--- src/rtl/affine_seq_pkg.sv ---
// Shared types and constants for the affine sequencer.
// Holds the datapath width, program ROM word layout, opcodes and state encoding.
// Also hosts the instruction legality check used at issue time.
package affine;

  localparam int N    = 16;
  localparam int PC_W = 5;
  localparam int OP_W = 3;

  localparam logic [OP_W-1:0] OP_NOP = 3'd0;
  localparam logic [OP_W-1:0] OP_ADD = 3'd1;
  localparam logic [OP_W-1:0] OP_SUB = 3'd2;
  localparam logic [OP_W-1:0] OP_MUL = 3'd3;
  localparam logic [OP_W-1:0] OP_MAC = 3'd4;
  localparam logic [OP_W-1:0] OP_MOV = 3'd5;
  localparam logic [OP_W-1:0] OP_NEG = 3'd6;
  localparam logic [OP_W-1:0] OP_SHR = 3'd7;

  typedef struct packed {
    logic [OP_W-1:0] op;
    logic [2:0]      rs;
    logic [2:0]      rd;
    logic            dual;
    logic            last;
  } instr_t;

  // Address 3 reads as zero and swallows writes, so this is a true no-op.
  localparam instr_t NOP_INSTR = '{op: OP_NOP, rs: 3'd3, rd: 3'd3, dual: 1'b0, last: 1'b0};

  typedef enum logic [2:0] {
    S_IDLE   = 3'd0,
    S_LOAD   = 3'd1,
    S_SETTLE = 3'd2,
    S_EXEC   = 3'd3,
    S_DRAIN  = 3'd4,
    S_DONE   = 3'd5
  } state_t;

  typedef struct packed {
    logic squash;  // issue a NOP in place of this word
    logic err;     // word is malformed in some way
  } chk_t;

  // Single-write words may not target the read-only external register (0),
  // the zero register (3) or the unpopulated addresses 5..7. Bad sources are
  // only flagged; the register file reads them harmlessly.
  function automatic chk_t instr_check(instr_t i);
    chk_t c;
    logic rd_bad;
    logic rs_bad;
    rd_bad   = (i.rd == 3'd0) || (i.rd == 3'd3) || (i.rd >= 3'd5);
    rs_bad   = (i.rs == 3'd3) || (i.rs >= 3'd5);
    c.squash = !i.dual && rd_bad;
    c.err    = c.squash || rs_bad;
    return c;
  endfunction

endpackage

--- src/rtl/affine_seq_if.sv ---
// Sample input stream for the affine sequencer.
// Plain valid/ready: a transfer happens on a rising edge with both high.
// The producer holds data stable while valid is high and ready is low.
interface affine_seq_if;
  import affine::*;

  logic         smp_valid_i;
  logic [N-1:0] smp_data_i;
  logic         smp_ready_o;

  modport master (output smp_valid_i, output smp_data_i, input smp_ready_o);
  modport slave  (input smp_valid_i, input smp_data_i, output smp_ready_o);

endinterface

--- src/rtl/affine_seq.sv ---
// Sample-driven microsequencer: loads one sample, runs the ROM program over it, repeats.
// Latency: ROM word at pc_o appears on the control outputs exactly one cycle later.
// Backpressure: sample ready is high only in LOAD; the block waits there indefinitely.
module affine_seq
  import affine::*;
(
  input  logic            clk_i,
  input  logic            rst_i,
  input  logic            start_i,
  input  logic            abort_i,
  input  logic [7:0]      num_samples_i,
  affine_seq_if.slave     smp,
  output logic [PC_W-1:0] pc_o,
  input  instr_t          instr_i,
  output logic [N-1:0]    ext_data_o,
  output logic [2:0]      rs_addr_o,
  output logic [2:0]      rd_addr_o,
  output logic            wdual_o,
  output logic [OP_W-1:0] op_o,
  output logic            busy_o,
  output logic            done_o,
  output logic            err_o
);

  state_t          state, state_n;
  logic [PC_W-1:0] pc, pc_n;
  logic [7:0]      cnt, cnt_n;
  logic [7:0]      num, num_n;
  logic [N-1:0]    ext, ext_n;
  logic [OP_W-1:0] op_q, op_n;
  logic [2:0]      rs_q, rs_n;
  logic [2:0]      rd_q, rd_n;
  logic            dual_q, dual_n;
  logic            err_q, err_n;
  logic            busy_q, ready_q, done_q;
  chk_t            chk;

  // Next-state, datapath and issue decode; issue register defaults to NOP.
  always_comb begin
    state_n = state;
    pc_n    = pc;
    cnt_n   = cnt;
    num_n   = num;
    ext_n   = ext;
    op_n    = NOP_INSTR.op;
    rs_n    = NOP_INSTR.rs;
    rd_n    = NOP_INSTR.rd;
    dual_n  = NOP_INSTR.dual;
    err_n   = err_q;
    chk     = instr_check(instr_i);

    if (abort_i) begin
      state_n = S_IDLE;
    end else begin
      case (state)
        S_IDLE: begin
          if (start_i) begin
            num_n   = num_samples_i;
            cnt_n   = 8'd0;
            err_n   = 1'b0;
            state_n = (num_samples_i == 8'd0) ? S_DONE : S_LOAD;
          end
        end
        S_LOAD: begin
          if (smp.smp_valid_i && ready_q) begin
            ext_n   = smp.smp_data_i;
            state_n = S_SETTLE;
          end
        end
        S_SETTLE: begin
          // One idle cycle lets the register file capture ext_data_o first.
          pc_n    = '0;
          state_n = S_EXEC;
        end
        S_EXEC: begin
          if (!chk.squash) begin
            op_n   = instr_i.op;
            rs_n   = instr_i.rs;
            rd_n   = instr_i.rd;
            dual_n = instr_i.dual;
          end
          err_n = err_q | chk.err;
          pc_n  = pc + 1'b1;
          if (instr_i.last || (pc == '1)) begin
            // Running off the end of the ROM is treated as an implicit last.
            if (!instr_i.last) err_n = 1'b1;
            state_n = S_DRAIN;
          end
        end
        S_DRAIN: begin
          cnt_n   = cnt + 8'd1;
          state_n = (cnt_n == num) ? S_DONE : S_LOAD;
        end
        S_DONE: begin
          state_n = S_IDLE;
        end
        default: begin
          state_n = S_IDLE;
        end
      endcase
    end
  end

  // State and registered outputs; status flags are derived from the next state.
  always_ff @(posedge clk_i or posedge rst_i) begin
    if (rst_i) begin
      state   <= S_IDLE;
      pc      <= '0;
      cnt     <= 8'd0;
      num     <= 8'd0;
      ext     <= '0;
      op_q    <= NOP_INSTR.op;
      rs_q    <= NOP_INSTR.rs;
      rd_q    <= NOP_INSTR.rd;
      dual_q  <= NOP_INSTR.dual;
      err_q   <= 1'b0;
      busy_q  <= 1'b0;
      ready_q <= 1'b0;
      done_q  <= 1'b0;
    end else begin
      state   <= state_n;
      pc      <= pc_n;
      cnt     <= cnt_n;
      num     <= num_n;
      ext     <= ext_n;
      op_q    <= op_n;
      rs_q    <= rs_n;
      rd_q    <= rd_n;
      dual_q  <= dual_n;
      err_q   <= err_n;
      busy_q  <= (state_n != S_IDLE);
      ready_q <= (state_n == S_LOAD);
      done_q  <= (state_n == S_DONE);
    end
  end

  assign pc_o            = pc;
  assign ext_data_o      = ext;
  assign op_o            = op_q;
  assign rs_addr_o       = rs_q;
  assign rd_addr_o       = rd_q;
  assign wdual_o         = dual_q;
  assign err_o           = err_q;
  assign busy_o          = busy_q;
  assign done_o          = done_q;
  assign smp.smp_ready_o = ready_q;

endmodule
--- src/flat_wrapper.sv ---
// flat-port wrapper written by rule: the top's interface ports become plain ports
module affine_seq_flat import affine::*;
  (clk_i, rst_i, start_i, abort_i, num_samples_i, pc_o, instr_i, ext_data_o, rs_addr_o, rd_addr_o, wdual_o, op_o, busy_o, done_o, err_o, smp_smp_valid_i, smp_smp_data_i, smp_smp_ready_o);
  affine_seq_if smp_i ();
  input  logic clk_i;
  input  logic rst_i;
  input  logic start_i;
  input  logic abort_i;
  input  logic [7:0] num_samples_i;
  output logic [PC_W-1:0] pc_o;
  input  instr_t instr_i;
  output logic [N-1:0] ext_data_o;
  output logic [2:0] rs_addr_o;
  output logic [2:0] rd_addr_o;
  output logic wdual_o;
  output logic [OP_W-1:0] op_o;
  output logic busy_o;
  output logic done_o;
  output logic err_o;
  input wire logic [$bits(smp_i.smp_valid_i)-1:0] smp_smp_valid_i;
  input wire logic [$bits(smp_i.smp_data_i)-1:0] smp_smp_data_i;
  output wire logic [$bits(smp_i.smp_ready_o)-1:0] smp_smp_ready_o;
  assign smp_i.smp_valid_i = smp_smp_valid_i;
  assign smp_i.smp_data_i = smp_smp_data_i;
  assign smp_smp_ready_o = smp_i.smp_ready_o;
  affine_seq u_core (.clk_i(clk_i), .rst_i(rst_i), .start_i(start_i), .abort_i(abort_i), .num_samples_i(num_samples_i), .smp(smp_i), .pc_o(pc_o), .instr_i(instr_i), .ext_data_o(ext_data_o), .rs_addr_o(rs_addr_o), .rd_addr_o(rd_addr_o), .wdual_o(wdual_o), .op_o(op_o), .busy_o(busy_o), .done_o(done_o), .err_o(err_o));
endmodule
--- config.mk ---
export PLATFORM = ihp-sg13g2
export DESIGN_NAME = affine_seq_flat
export DESIGN_NICKNAME = d
export VERILOG_FILES = /design/src/rtl/affine_seq_pkg.sv /design/src/rtl/affine_seq_if.sv /design/src/rtl/affine_seq.sv /design/src/flat_wrapper.sv
export SDC_FILE = /design/constraint.sdc
export NUM_CORES = 1
export LEC_CHECK = 0
export ABC_AREA = 0
export BUFFER_PORTS_ARGS = -buffer_cell sg13g2_buf_4
export CAP_MARGIN = 5
export CELL_PAD_IN_SITES_DETAIL_PLACEMENT = 1
export CELL_PAD_IN_SITES_GLOBAL_PLACEMENT = 2
export CORE_MARGIN = 22
export CORE_UTILIZATION = 38
export DETAILED_ROUTE_END_ITERATION = 16
export GPL_TIMING_DRIVEN = 0
export HOLD_SLACK_MARGIN = 0.15
export PLACE_DENSITY = 0.86
export SLEW_MARGIN = 0
export SYNTH_ARGS = -nofsm -noshare
export SYNTH_HDL_FRONTEND = slang
export SYNTH_SLANG_ARGS = --single-unit
--- constraint.sdc ---
create_clock -name clk_i -period 4.09 [get_ports clk_i]
set_clock_uncertainty 0.15 [all_clocks]
set_input_delay 0.2045 -clock clk_i [delete_from_list [all_inputs] [get_ports clk_i]]
set_output_delay 0.2045 -clock clk_i [all_outputs]
set_load 0.005 [all_outputs]
==> out/metrics.cfg, run 1 <==
[route]
drc = 0
detail_route.wirelength.metal2_um = 6860
drt-total-wl_um = 10900
dr_wl_metal4_um = 174
metal3RoutedLength_um = 3850
ant_nets = 0
detailedRoute.firstPassIterationCount = 4
vias_per_cell = 5.75
drt_first_iter_violations = 85
via_count = 2163
routed_wire_length_per_instance_um = 28.9

[setup_path]
r2r_end = u_core.ext_data_o[8]
timing.critical_path.to_type = flop
rr_startpoint = u_core.state[0]
worstPathMaxFanout = 8
crit_path_leading_delay_family = buffers and inverters
cpPeakStageDelay_ps = 330
criticalPathCategory = reg -> reg
worstPathRequired_ps = 4050
critical_path_buf_inv_count = 4
cp.arrival_ps = 1810
crit_path_top_delay_cell = nor3_2
sort_of_element_at_the_start_of_the_critical_path = flop
path_cells = buf_8 -> buf_1 -> nand4_1 -> nor3_2 -> buf_8 -> buf_1 -> mux2_1
r2r_slack_ps = 2240
length_in_cells_of_the_worst_reg_to_reg_path = 7
critical_path_depth = 7

[cts]
clock_sink_count = 54
max-clock-path-buffers = 2
cts.htree.levels = 3
cts.repair_timing.setup_buffer_count = 0
cts_buffers = 9
cts_repair_resize_count = 0
cts.clk_slew.worst_paths_ps = 50
clkLatencyLatePin_ps = 230
hold_buffers = 38
cell_at_the_root_of_the_clock_tree = buf_4
cts_tree = built

[timing]
finalHoldViolations = 0
setup_tns_ps = 0
relSlewSlack = 0.860
grt_setup_unrepaired = false
number_of_max_fanout_violations_in_the_final_report = 0
tightestPinTransition_ps = 352
final-max-slew-violation-count = 0
final_report_setup_violation_count = 0
period_minus_slack_ps = 1850
post-route-period-util = 0.453
max_clock_freq_mhz = 540

[grt]
grt_usage = 0.0638
grt_pass1_vias = 2326
grt_max_degree = 9
grt-ovfl-total = 0
initial_antenna_violation_count = 0
grt_pass1_wl_um = 16900

[floorplan]
dieArea_um2 = 23900
placement_rows = 29
num_tapcells = 0
floorplan.io_pins = 75
initial_core_utilization = 0.384
die_w_um = 155
dieHeight_um = 155
core_um2 = 12100

[placed_design]
gp_routability_congestion = 0.504
dp_hpwl_um = 8190
port_buffers = 73

[worst_hold_path]
min_path_cells = 2
hp-start = u_core.err_o
worstHoldPathType = reg -> reg
timing.hold.worst_endpoint = u_core.err_o

[yosys]
largest_family_of_logic_cells_by_synthesized_area = simple AND/OR/NAND/NOR gates
post_synthesis_cell_type_count = 32
synthesis.area_per_instance_um2 = 19.4
syn-instance-count = 239
synth-xor-area-share = 0.0281
yosys_warnings = 1
synth.area.mux_share = 0.102
postSynthRegisterBits = 54
synth_area_um2 = 4640
syn_nets = 279
compound_cell_area_share_of_the_yosys_netlist = 0.0852
synth_simple_gate_area_frac = 0.174
seq_area_frac_synth = 0.570

[power_and_ir_drop]
power_per_cell_area_nw_per_um2 = 191
irDropWorstVdd_v = 0.00211
leakagePower_uw = 0.364

[final_layout]
area_growth_syn_to_layout_pct = 41.6
fin_nets = 416
share_of_final_layout_standard_cells_stronger_than_drive_strength_1 = 0.247
nFillCells = 770
num_antenna_cells = 0
final_core_util = 0.543

[run]
maxCapViolations = 0

[run_status]
status = completed

## layout make-up
class                           instances  area, µm²  share of cell area
Sequential cell                        54       2650               0.403
Multi-Input combinational cell        164       1800               0.274
Timing Repair Buffer                  126       1790               0.272
Clock buffer                            9        131              0.0199
Buffer                                  8        122              0.0185
Inverter                               13       70.8              0.0108
Clock inverter                          2       10.9             0.00166
## per-layer routing
layer | track usage | vias up | part of all wire
Metal1 | - | 1146 | -
Metal4 | 0 | 0 | 0.016
Metal2 | 0.185 | 999 | 0.63
Metal5 | 0 | - | 0
Metal3 | 0.0828 | 18 | 0.35
## how the worst max path moves through the flow
stage | startpoint | end
2_1_floorplan | rst_i | u_core.busy_o
3_3_place_gp | rst_i | u_core.cnt[2]
3_5_place_dp | u_core.state[0] | u_core.ext_data_o[8]
4_1_cts | u_core.state[0] | u_core.ext_data_o[8]
5_1_grt | u_core.state[0] | u_core.ext_data_o[8]
6_report | u_core.state[0] | u_core.ext_data_o[8]
## worst reg2reg max path: stages (launching register included)
cell	delay (ps)
dfrbpq_1	210
buf_8	80
buf_1	150
nand4_1	180
nor3_2	330
buf_8	170
buf_1	230
mux2_1	230
## cells by family (layout without fill, tap and decap cells)
group           Yosys count  count (layout)
simple gates             88              88
flops                    54              54
compound gates           41              41
mux                      26              26
buf+inv                  21             158
xor+xnor                  9               9
## cells in the final DEF, fill, tap and decap left out
| cell | count |
|---|---|
| buf_4 | 84 |
| dfrbpq_1 | 54 |
| dlygate4sd3_1 | 38 |
| mux2_1 | 26 |
| o21ai_1 | 26 |
| nor2_1 | 25 |
| buf_1 | 18 |
| inv_1 | 15 |
| nand2_1 | 12 |
| a21oi_1 | 8 |
| nand4_1 | 7 |
| and2_1 | 7 |
| nand3_1 | 7 |
| xor2_1 | 6 |
| a21o_1 | 6 |
| nand2b_1 | 4 |
| nor2b_1 | 4 |
| nor3_1 | 4 |
| nor4_1 | 4 |
| buf_8 | 3 |
| or2_1 | 3 |
| xnor2_1 | 3 |
| nand3b_1 | 2 |
| nor3_2 | 1 |
| or3_1 | 1 |
| and4_2 | 1 |
| and2_2 | 1 |
| nor4_2 | 1 |
| and3_2 | 1 |
| nor2_2 | 1 |
| and3_1 | 1 |
| or4_1 | 1 |
| a22oi_1 | 1 |
## cells in the mapped netlist
cell	number	share of area
dfrbpq_1	54	0.57
mux2_1	26	0.10
o21ai_1	26	0.051
nor2_1	25	0.039
inv_1	13	0.015
nand2_1	12	0.019
a21oi_1	8	0.016
and2_1	7	0.014
nand3_1	7	0.014
nand4_1	7	0.016
a21o_1	6	0.016
xor2_1	6	0.019
nand2b_1	4	0.0078
nor2b_1	4	0.0078
nor3_1	4	0.0078
nor4_1	4	0.0094
buf_1	3	0.0047
buf_8	3	0.015
or2_1	3	0.0059
xnor2_1	3	0.0094
buf_4	2	0.0063
nand3b_1	2	0.0055
a22oi_1	1	0.0023
and2_2	1	0.0023
and3_1	1	0.0027
and3_2	1	0.0027
and4_2	1	0.0035
nor2_2	1	0.0023
nor3_2	1	0.0035
nor4_2	1	0.0047
or3_1	1	0.0027
or4_1	1	0.0031
## state kept, by name, summed over array words and instances, names as in the netlist
signal and count:
u_core.ext_data_o 16, u_core.cnt 8, u_core.num 8, u_core.pc_o 5, u_core.op_o 3, u_core.rd_addr_o 3, u_core.rs_addr_o 3, u_core.state 3
u_core.busy_o 1, u_core.done_o 1, u_core.err_o 1, u_core.smp.smp_ready_o 1, u_core.wdual_o 1
## report_power, final
| part | internal (µW) | switching [µW] |
|---|---|---|
| Sequential | 810 | 33.7 |
| Combinational | 144 | 73.2 |
| Clock | 82.8 | 114 |
| Total | 1040 | 221 |
## per-stage QoR
step	worst slack, ps	total power, µW	cell area, µm²	cells	hold slack, ps
finish	2240	1260	6570	376	154
global route	2120	1310	6570	376	167
CTS	2230	1270	6570	376	161
detailed placement	2240	1050	5810	327	146
global placement	2140	1040	5700	312	137
floorplan	2580	928	4640	239	110
Note: power is estimated with default switching activity, not from simulation.
==> inputs of run 2 (changes only) <==
CORE_UTILIZATION = 32   (was 38)
PLACE_DENSITY = 0.77   (was 0.86)
clock period = 1.7 ns   (was 4.09 ns; I/O delays follow)
==> out/metrics.cfg, run 2 (synthesized netlist as in run 1, its figures left out) <==
[run_status]
status = completed  ; unchanged

[setup_path]
r2r_end = u_core.num[7]  ; was u_core.ext_data_o[8]
sort_of_element_at_the_start_of_the_critical_path = flop  ; unchanged
rr_startpoint = u_core.state[1]  ; was u_core.state[0]
worstPathRequired_ps = 1670  ; was 4050 ps
criticalPathCategory = reg -> reg  ; unchanged
r2r_slack_ps = 120  ; was 2240 ps
cp.arrival_ps = 1550  ; was 1810 ps
timing.critical_path.to_type = flop  ; unchanged
worstPathMaxFanout = 7  ; was 8
length_in_cells_of_the_worst_reg_to_reg_path = 6  ; was 7

[final_layout]
num_antenna_cells = 0  ; unchanged
nFillCells = 913  ; was 770
fin_nets = 420  ; was 416
mostFrequentLayoutCell = buf_4  ; unchanged
final_cell_mix = buf_4 (84), dfrbpq_1 (54), dlygate4sd3_1 (41)  ; was buf_4 (84), dfrbpq_1 (54), dlygate4sd3_1 (38)
final_core_util = 0.472  ; was 0.543
ff_latch_area_um2 = 2650  ; unchanged
largest_reg_flops = 16  ; unchanged
postLayoutCellArea_um2 = 6630  ; was 6570 µm²
share_of_final_layout_standard_cells_stronger_than_drive_strength_1 = 0.250  ; was 0.247
multi_input_area_um2 = 1810  ; was 1800 µm²
area_growth_syn_to_layout_pct = 42.9  ; was 41.6%

[timing]
finalHoldViolations = 0  ; unchanged
setup_tns_ps = 0  ; unchanged
grt_setup_unrepaired = false  ; unchanged
relSlewSlack = 0.904  ; was 0.860
period_minus_slack_ps = 1580  ; was 1850 ps
tightestPinTransition_ps = 240  ; was 352 ps
final_report_setup_violation_count = 0  ; unchanged
post-route-period-util = 0.931  ; was 0.453
number_of_max_fanout_violations_in_the_final_report = 0  ; unchanged
final-max-slew-violation-count = 0  ; unchanged
postLayoutSetupSlackWorst_ps = 117  ; was 2240 ps
fin_worst_hold_slack_ps = 161  ; was 154 ps
max_clock_freq_mhz = 632  ; was 540 MHz

[placed_design]
post_dp_cell_area_um2 = 5800  ; was 5810 µm²
port_buffers = 73  ; unchanged
pre_cts_ws_ps = -161  ; was 2240 ps
gp_routability_congestion = 0.505  ; was 0.504
dp_hpwl_um = 8120  ; was 8190 µm

[floorplan]
dieArea_um2 = 27000  ; was 23900 µm²
placement_rows = 31  ; was 29
initial_core_utilization = 0.330  ; was 0.384
core_um2 = 14100  ; was 12100 µm²
num_tapcells = 0  ; unchanged
dieHeight_um = 164  ; was 155 µm
die_w_um = 164  ; was 155 µm
floorplan.io_pins = 75  ; unchanged

[grt]
grt_max_degree = 9  ; unchanged
grt_pass1_wl_um = 16600  ; was 16900 µm
grt_usage = 0.0562  ; was 0.0638
grt-ovfl-total = 0  ; unchanged
grt_pass1_vias = 2371  ; was 2326
initial_antenna_violation_count = 0  ; unchanged

[worst_hold_path]
min_path_cells = 2  ; unchanged
hp-start = u_core.err_o  ; unchanged
timing.hold.worst_endpoint = u_core.err_o  ; unchanged
worstHoldPathType = reg -> reg  ; unchanged

[cts]
cts_buffers = 9  ; unchanged
cts.htree.levels = 3  ; unchanged
cts.clk_slew.worst_paths_ps = 50  ; about the same
cts_tree = built  ; unchanged
max-clock-path-buffers = 2  ; unchanged
clkLatencyLatePin_ps = 230  ; about the same
cell_at_the_root_of_the_clock_tree = buf_4  ; unchanged
clock_sink_count = 54  ; unchanged

[route]
drt_first_iter_violations = 75  ; was 85
detailedRoute.firstPassIterationCount = 4  ; unchanged
drc = 0  ; unchanged
vias_per_cell = 5.68  ; was 5.75
via_count = 2157  ; was 2163
drt-total-wl_um = 10800  ; was 10900 µm
ant_nets = 0  ; unchanged
routed_wire_length_per_instance_um = 28.5  ; was 28.9 µm

[power_and_ir_drop]
irDropWorstVdd_v = 0.00681  ; was 0.00211 V
leakagePower_uw = 0.486  ; was 0.364 µW
power_per_cell_area_nw_per_um2 = 457  ; was 191 nW/µm²

[run]
maxCapViolations = 0  ; unchanged

## run 2: changes by cell type in the layout (fill, tap and decap cells not counted), sizes merged
cell | before | now
dlygate4sd3 | 38 | 41
buf | 105 | 106
## run 2: layer usage
layer	routed length (µm)	vias to the layer above	share of wire	GRT usage
Metal2	6480	978	0.60	0.155
Metal4	123	0	0.011	0
Metal1	-	1153	-	-
Metal3	4210	26	0.39	0.0789
Metal5	0	-	0	0
## run 2: worst max-delay path by stage
stage,start,cells past startpoint,to,slack (ps)
2_1_floorplan,rst_i,1,u_core.busy_o,310
3_3_place_gp,rst_i,2,u_core.cnt[2],-150
3_5_place_dp,u_core.state[0],7,u_core.ext_data_o[5],-160
4_1_cts,u_core.state[0],7,u_core.ext_data_o[5],40
5_1_grt,abort_i,9,u_core.op_o[2],0.1
6_report,u_core.state[1],6,u_core.num[7],120
## run 2: repair_timing
action | in CTS | in global routing
endpoints found under the setup margin | 8 | 9
cloned | 0 | 0
setup buffers | 1 | 1
pin swaps | 1 | 1
hold buffers | 41 | 0
hold endpoints to repair | 56 | 0
resized for setup | 0 | 2
## run 2: report_power, final
group | total, µW | switching [µW] | internal, µW
logic | 533 | 178 | 355
registers | 2030 | 76.7 | 1950
clock network | 476 | 276 | 199
total | 3030 | 531 | 2500
## run 2: critical path, cell delays in order, from the launching register on
cell	delay, ps
dfrbpq_1	240
nor2_2	140
nand3b_1	200
nor2_1	100
buf_4	110
mux2_1	150
dlygate4sd3_1	380
## run 2: layout make-up
| cell class | instances | share of cell area |
|---|---|---|
| inverters | 13 | 0.0107 |
| clock inverters | 2 | 0.00164 |
| multi-input cells | 164 | 0.272 |
| flip-flops and latches | 54 | 0.399 |
| clock buffers | 9 | 0.0197 |
| repair buffers | 130 | 0.278 |
| plain buffers | 8 | 0.0183 |
## run 2: stage by stage
step | instances | power, µW
2_1_floorplan | 239 | 2230
3_3_place_gp | 312 | 2500
3_5_place_dp | 326 | 2520
4_1_cts | 379 | 3060
5_1_grt | 380 | 3160
6_report | 380 | 3030
==> inputs of run 3 (changes only) <==
CORE_UTILIZATION = 35   (was 32)
PLACE_DENSITY = 0.8   (was 0.77)
clock period = 1.5 ns   (was 1.7 ns; I/O delays follow)
==> out/metrics.cfg, run 3 (synthesized netlist as in run 1, its figures left out) <==
[run_status]
status = completed  ; unchanged

[grt]
grt_pass1_vias = 2374  ; was 2371
gr-usage-metal2 = 0.169  ; was 0.155
grt_max_degree = 9  ; unchanged
initial_antenna_violation_count = 0  ; unchanged
grt_most_used_layer = Metal2  ; unchanged
grt_use_metal3 = 0.0824  ; was 0.0789
gr-usage-metal4 = 0  ; unchanged
grt_usage = 0.0601  ; was 0.0562
grt-ovfl-total = 0  ; unchanged
grt_pass1_wl_um = 17100  ; was 16600 µm

[worst_hold_path]
worstHoldPathType = reg -> reg  ; unchanged

[cts]
clkLatencyLatePin_ps = 230  ; about the same
cell_at_the_root_of_the_clock_tree = buf_4  ; unchanged
clock_sink_count = 54  ; unchanged
cts.clk_slew.worst_paths_ps = 50  ; about the same
cts_tree = built  ; unchanged
cts.htree.levels = 3  ; unchanged
max-clock-path-buffers = 2  ; unchanged
cts_buffers = 9  ; unchanged

[placed_design]
dp_hpwl_um = 7930  ; was 8120 µm
port_buffers = 73  ; unchanged
gp_routability_congestion = 0.527  ; was 0.505

[final_layout]
num_antenna_cells = 0  ; unchanged
largest_reg_flops = 16  ; unchanged
fin_nets = 427  ; was 420
mostFrequentLayoutCell = buf_4  ; unchanged
share_of_final_layout_standard_cells_stronger_than_drive_strength_1 = 0.266  ; was 0.250
area_growth_syn_to_layout_pct = 45.3  ; was 42.9%
final_cell_mix = buf_4 (85), dfrbpq_1 (53), dlygate4sd3_1 (43)  ; was buf_4 (84), dfrbpq_1 (54), dlygate4sd3_1 (41)
final_core_util = 0.518  ; was 0.472

[setup_path]
criticalPathCategory = in -> reg  ; was reg -> reg
critPathMostFrequentCell = dlygate4sd3_1
cpPeakStageDelay_ps = 440  ; was 380 ps
worstPathRequired_ps = 1470  ; was 1670 ps
worstPathMaxFanout = 6  ; was 7
crit_path_top_delay_cell = dlygate4sd3_1  ; unchanged
timing.critical_path.to_type = flop  ; unchanged
sort_of_element_at_the_start_of_the_critical_path = input port  ; was flop
cp.arrival_ps = 1450  ; was 1550 ps
path_cells = dlygate4sd3_1 -> buf_4 -> buf_1 -> dlygate4sd3_1 -> or3_1 -> inv_1 -> and3_1  ; was nor2_2 -> nand3b_1 -> nor2_1 -> buf_4 -> mux2_1 -> dlygate4sd3_1

[run]
maxCapViolations = 0  ; unchanged

[timing]
setup_tns_ps = 0  ; unchanged
number_of_max_fanout_violations_in_the_final_report = 0  ; unchanged
finalHoldViolations = 0  ; unchanged
max_clock_freq_mhz = 677
post-route-period-util = 0.984
relSlewSlack = 0.897  ; was 0.904
grt_setup_unrepaired = false  ; unchanged
final-max-slew-violation-count = 0  ; unchanged
tightestPinTransition_ps = 259  ; was 240 ps
fin_worst_hold_slack_ps = 148  ; was 161 ps
final_report_setup_violation_count = 0  ; unchanged
period_minus_slack_ps = 1480

[route]
routed_wire_length_per_instance_um = 28.3  ; was 28.5 µm
drt_first_iter_violations = 73  ; was 75
dr_wl_metal4_um = 31  ; was 123 µm
drc = 0  ; unchanged
ant_nets = 0  ; unchanged
detail_route.wirelength.metal2_um = 6680  ; was 6480 µm
metal3RoutedLength_um = 4240  ; was 4210 µm
via_count = 2181  ; was 2157
vias_per_cell = 5.64  ; was 5.68
drt-total-wl_um = 11000  ; was 10800 µm
detailedRoute.firstPassIterationCount = 4  ; unchanged

[floorplan]
dieArea_um2 = 25300  ; was 27000 µm²
dieHeight_um = 159  ; was 164 µm
initial_core_utilization = 0.357  ; was 0.330
num_tapcells = 0  ; unchanged
placement_rows = 30  ; was 31
die_w_um = 159  ; was 164 µm
floorplan.io_pins = 75  ; unchanged
core_um2 = 13000  ; was 14100 µm²

[power_and_ir_drop]
leakagePower_uw = 0.413  ; was 0.486 µW
power_per_cell_area_nw_per_um2 = 510  ; was 457 nW/µm²
totalPowerFinal_uw = 3440  ; was 3030 µW
irDropWorstVdd_v = 0.00619  ; was 0.00681 V

[run 3: cell types whose count changed in the layout (fill, tap and decap cells not counted), sizes merged]
cell / delta
dlygate4sd3: +2
buf: +5
[run 3: power breakdown]
part | internal [µW] | switching [µW]
Clock | 226 | 308
Combinational | 403 | 199
Sequential | 2210 | 89.8
[run 3: worst paths after layout]
path,start,endpoint,slack (ps),cells past startpoint
max,abort_i,u_core.smp.smp_ready_o,20,7
min,u_core.err_o,u_core.err_o,150,2
max reg2reg,u_core.cnt[0],u_core.state[2],70,8
min reg2reg,u_core.err_o,u_core.err_o,150,2
max in group asynchronous,rst_i,u_core.ext_data_o[0],220,6
min in group asynchronous,rst_i,u_core.ext_data_o[14],400,4
[run 3: routing by layer]
metal / up-vias / part of all wire
Metal1: 1172 / -
Metal2: 997 / 0.61
Metal3: 12 / 0.39
Metal4: 0 / 0.0028
Metal5: - / 0
[run 3: metrics by stage]
stage,setup slack (ps),area [µm²],std cells
floorplan,121,4640,239
global placement,-357,5700,312
detailed placement,-334,5810,327
CTS,0.508,6680,384
global route,2.20,6740,387
finish,23.5,6740,387
[run 3: layout make-up]
cell class                      instances  area (µm²)
Sequential cell                        54        2650
Fill cell                             837        6270
Buffer                                  8         122
Inverter                               13        70.8
Clock inverter                          2        10.9
Timing Repair Buffer                  137        1940
Multi-Input combinational cell        164        1820
Clock buffer                            9         131
[run 3: what timing repair did]
item | in CTS | in global routing
setup buffers | 3 | 3
endpoints found under the setup margin | 19 | 33
pin swaps | 4 | 5
endpoints found under the hold margin | 49 | 0
hold buffers | 43 | 0
resized for setup | 3 | 10
[run 3: critical path: cells and delay by family]
| kind | cells | cell delay [ps] |
|---|---|---|
| simple gates | 2 | 290 |
| buf+inv | 5 | 1080 |
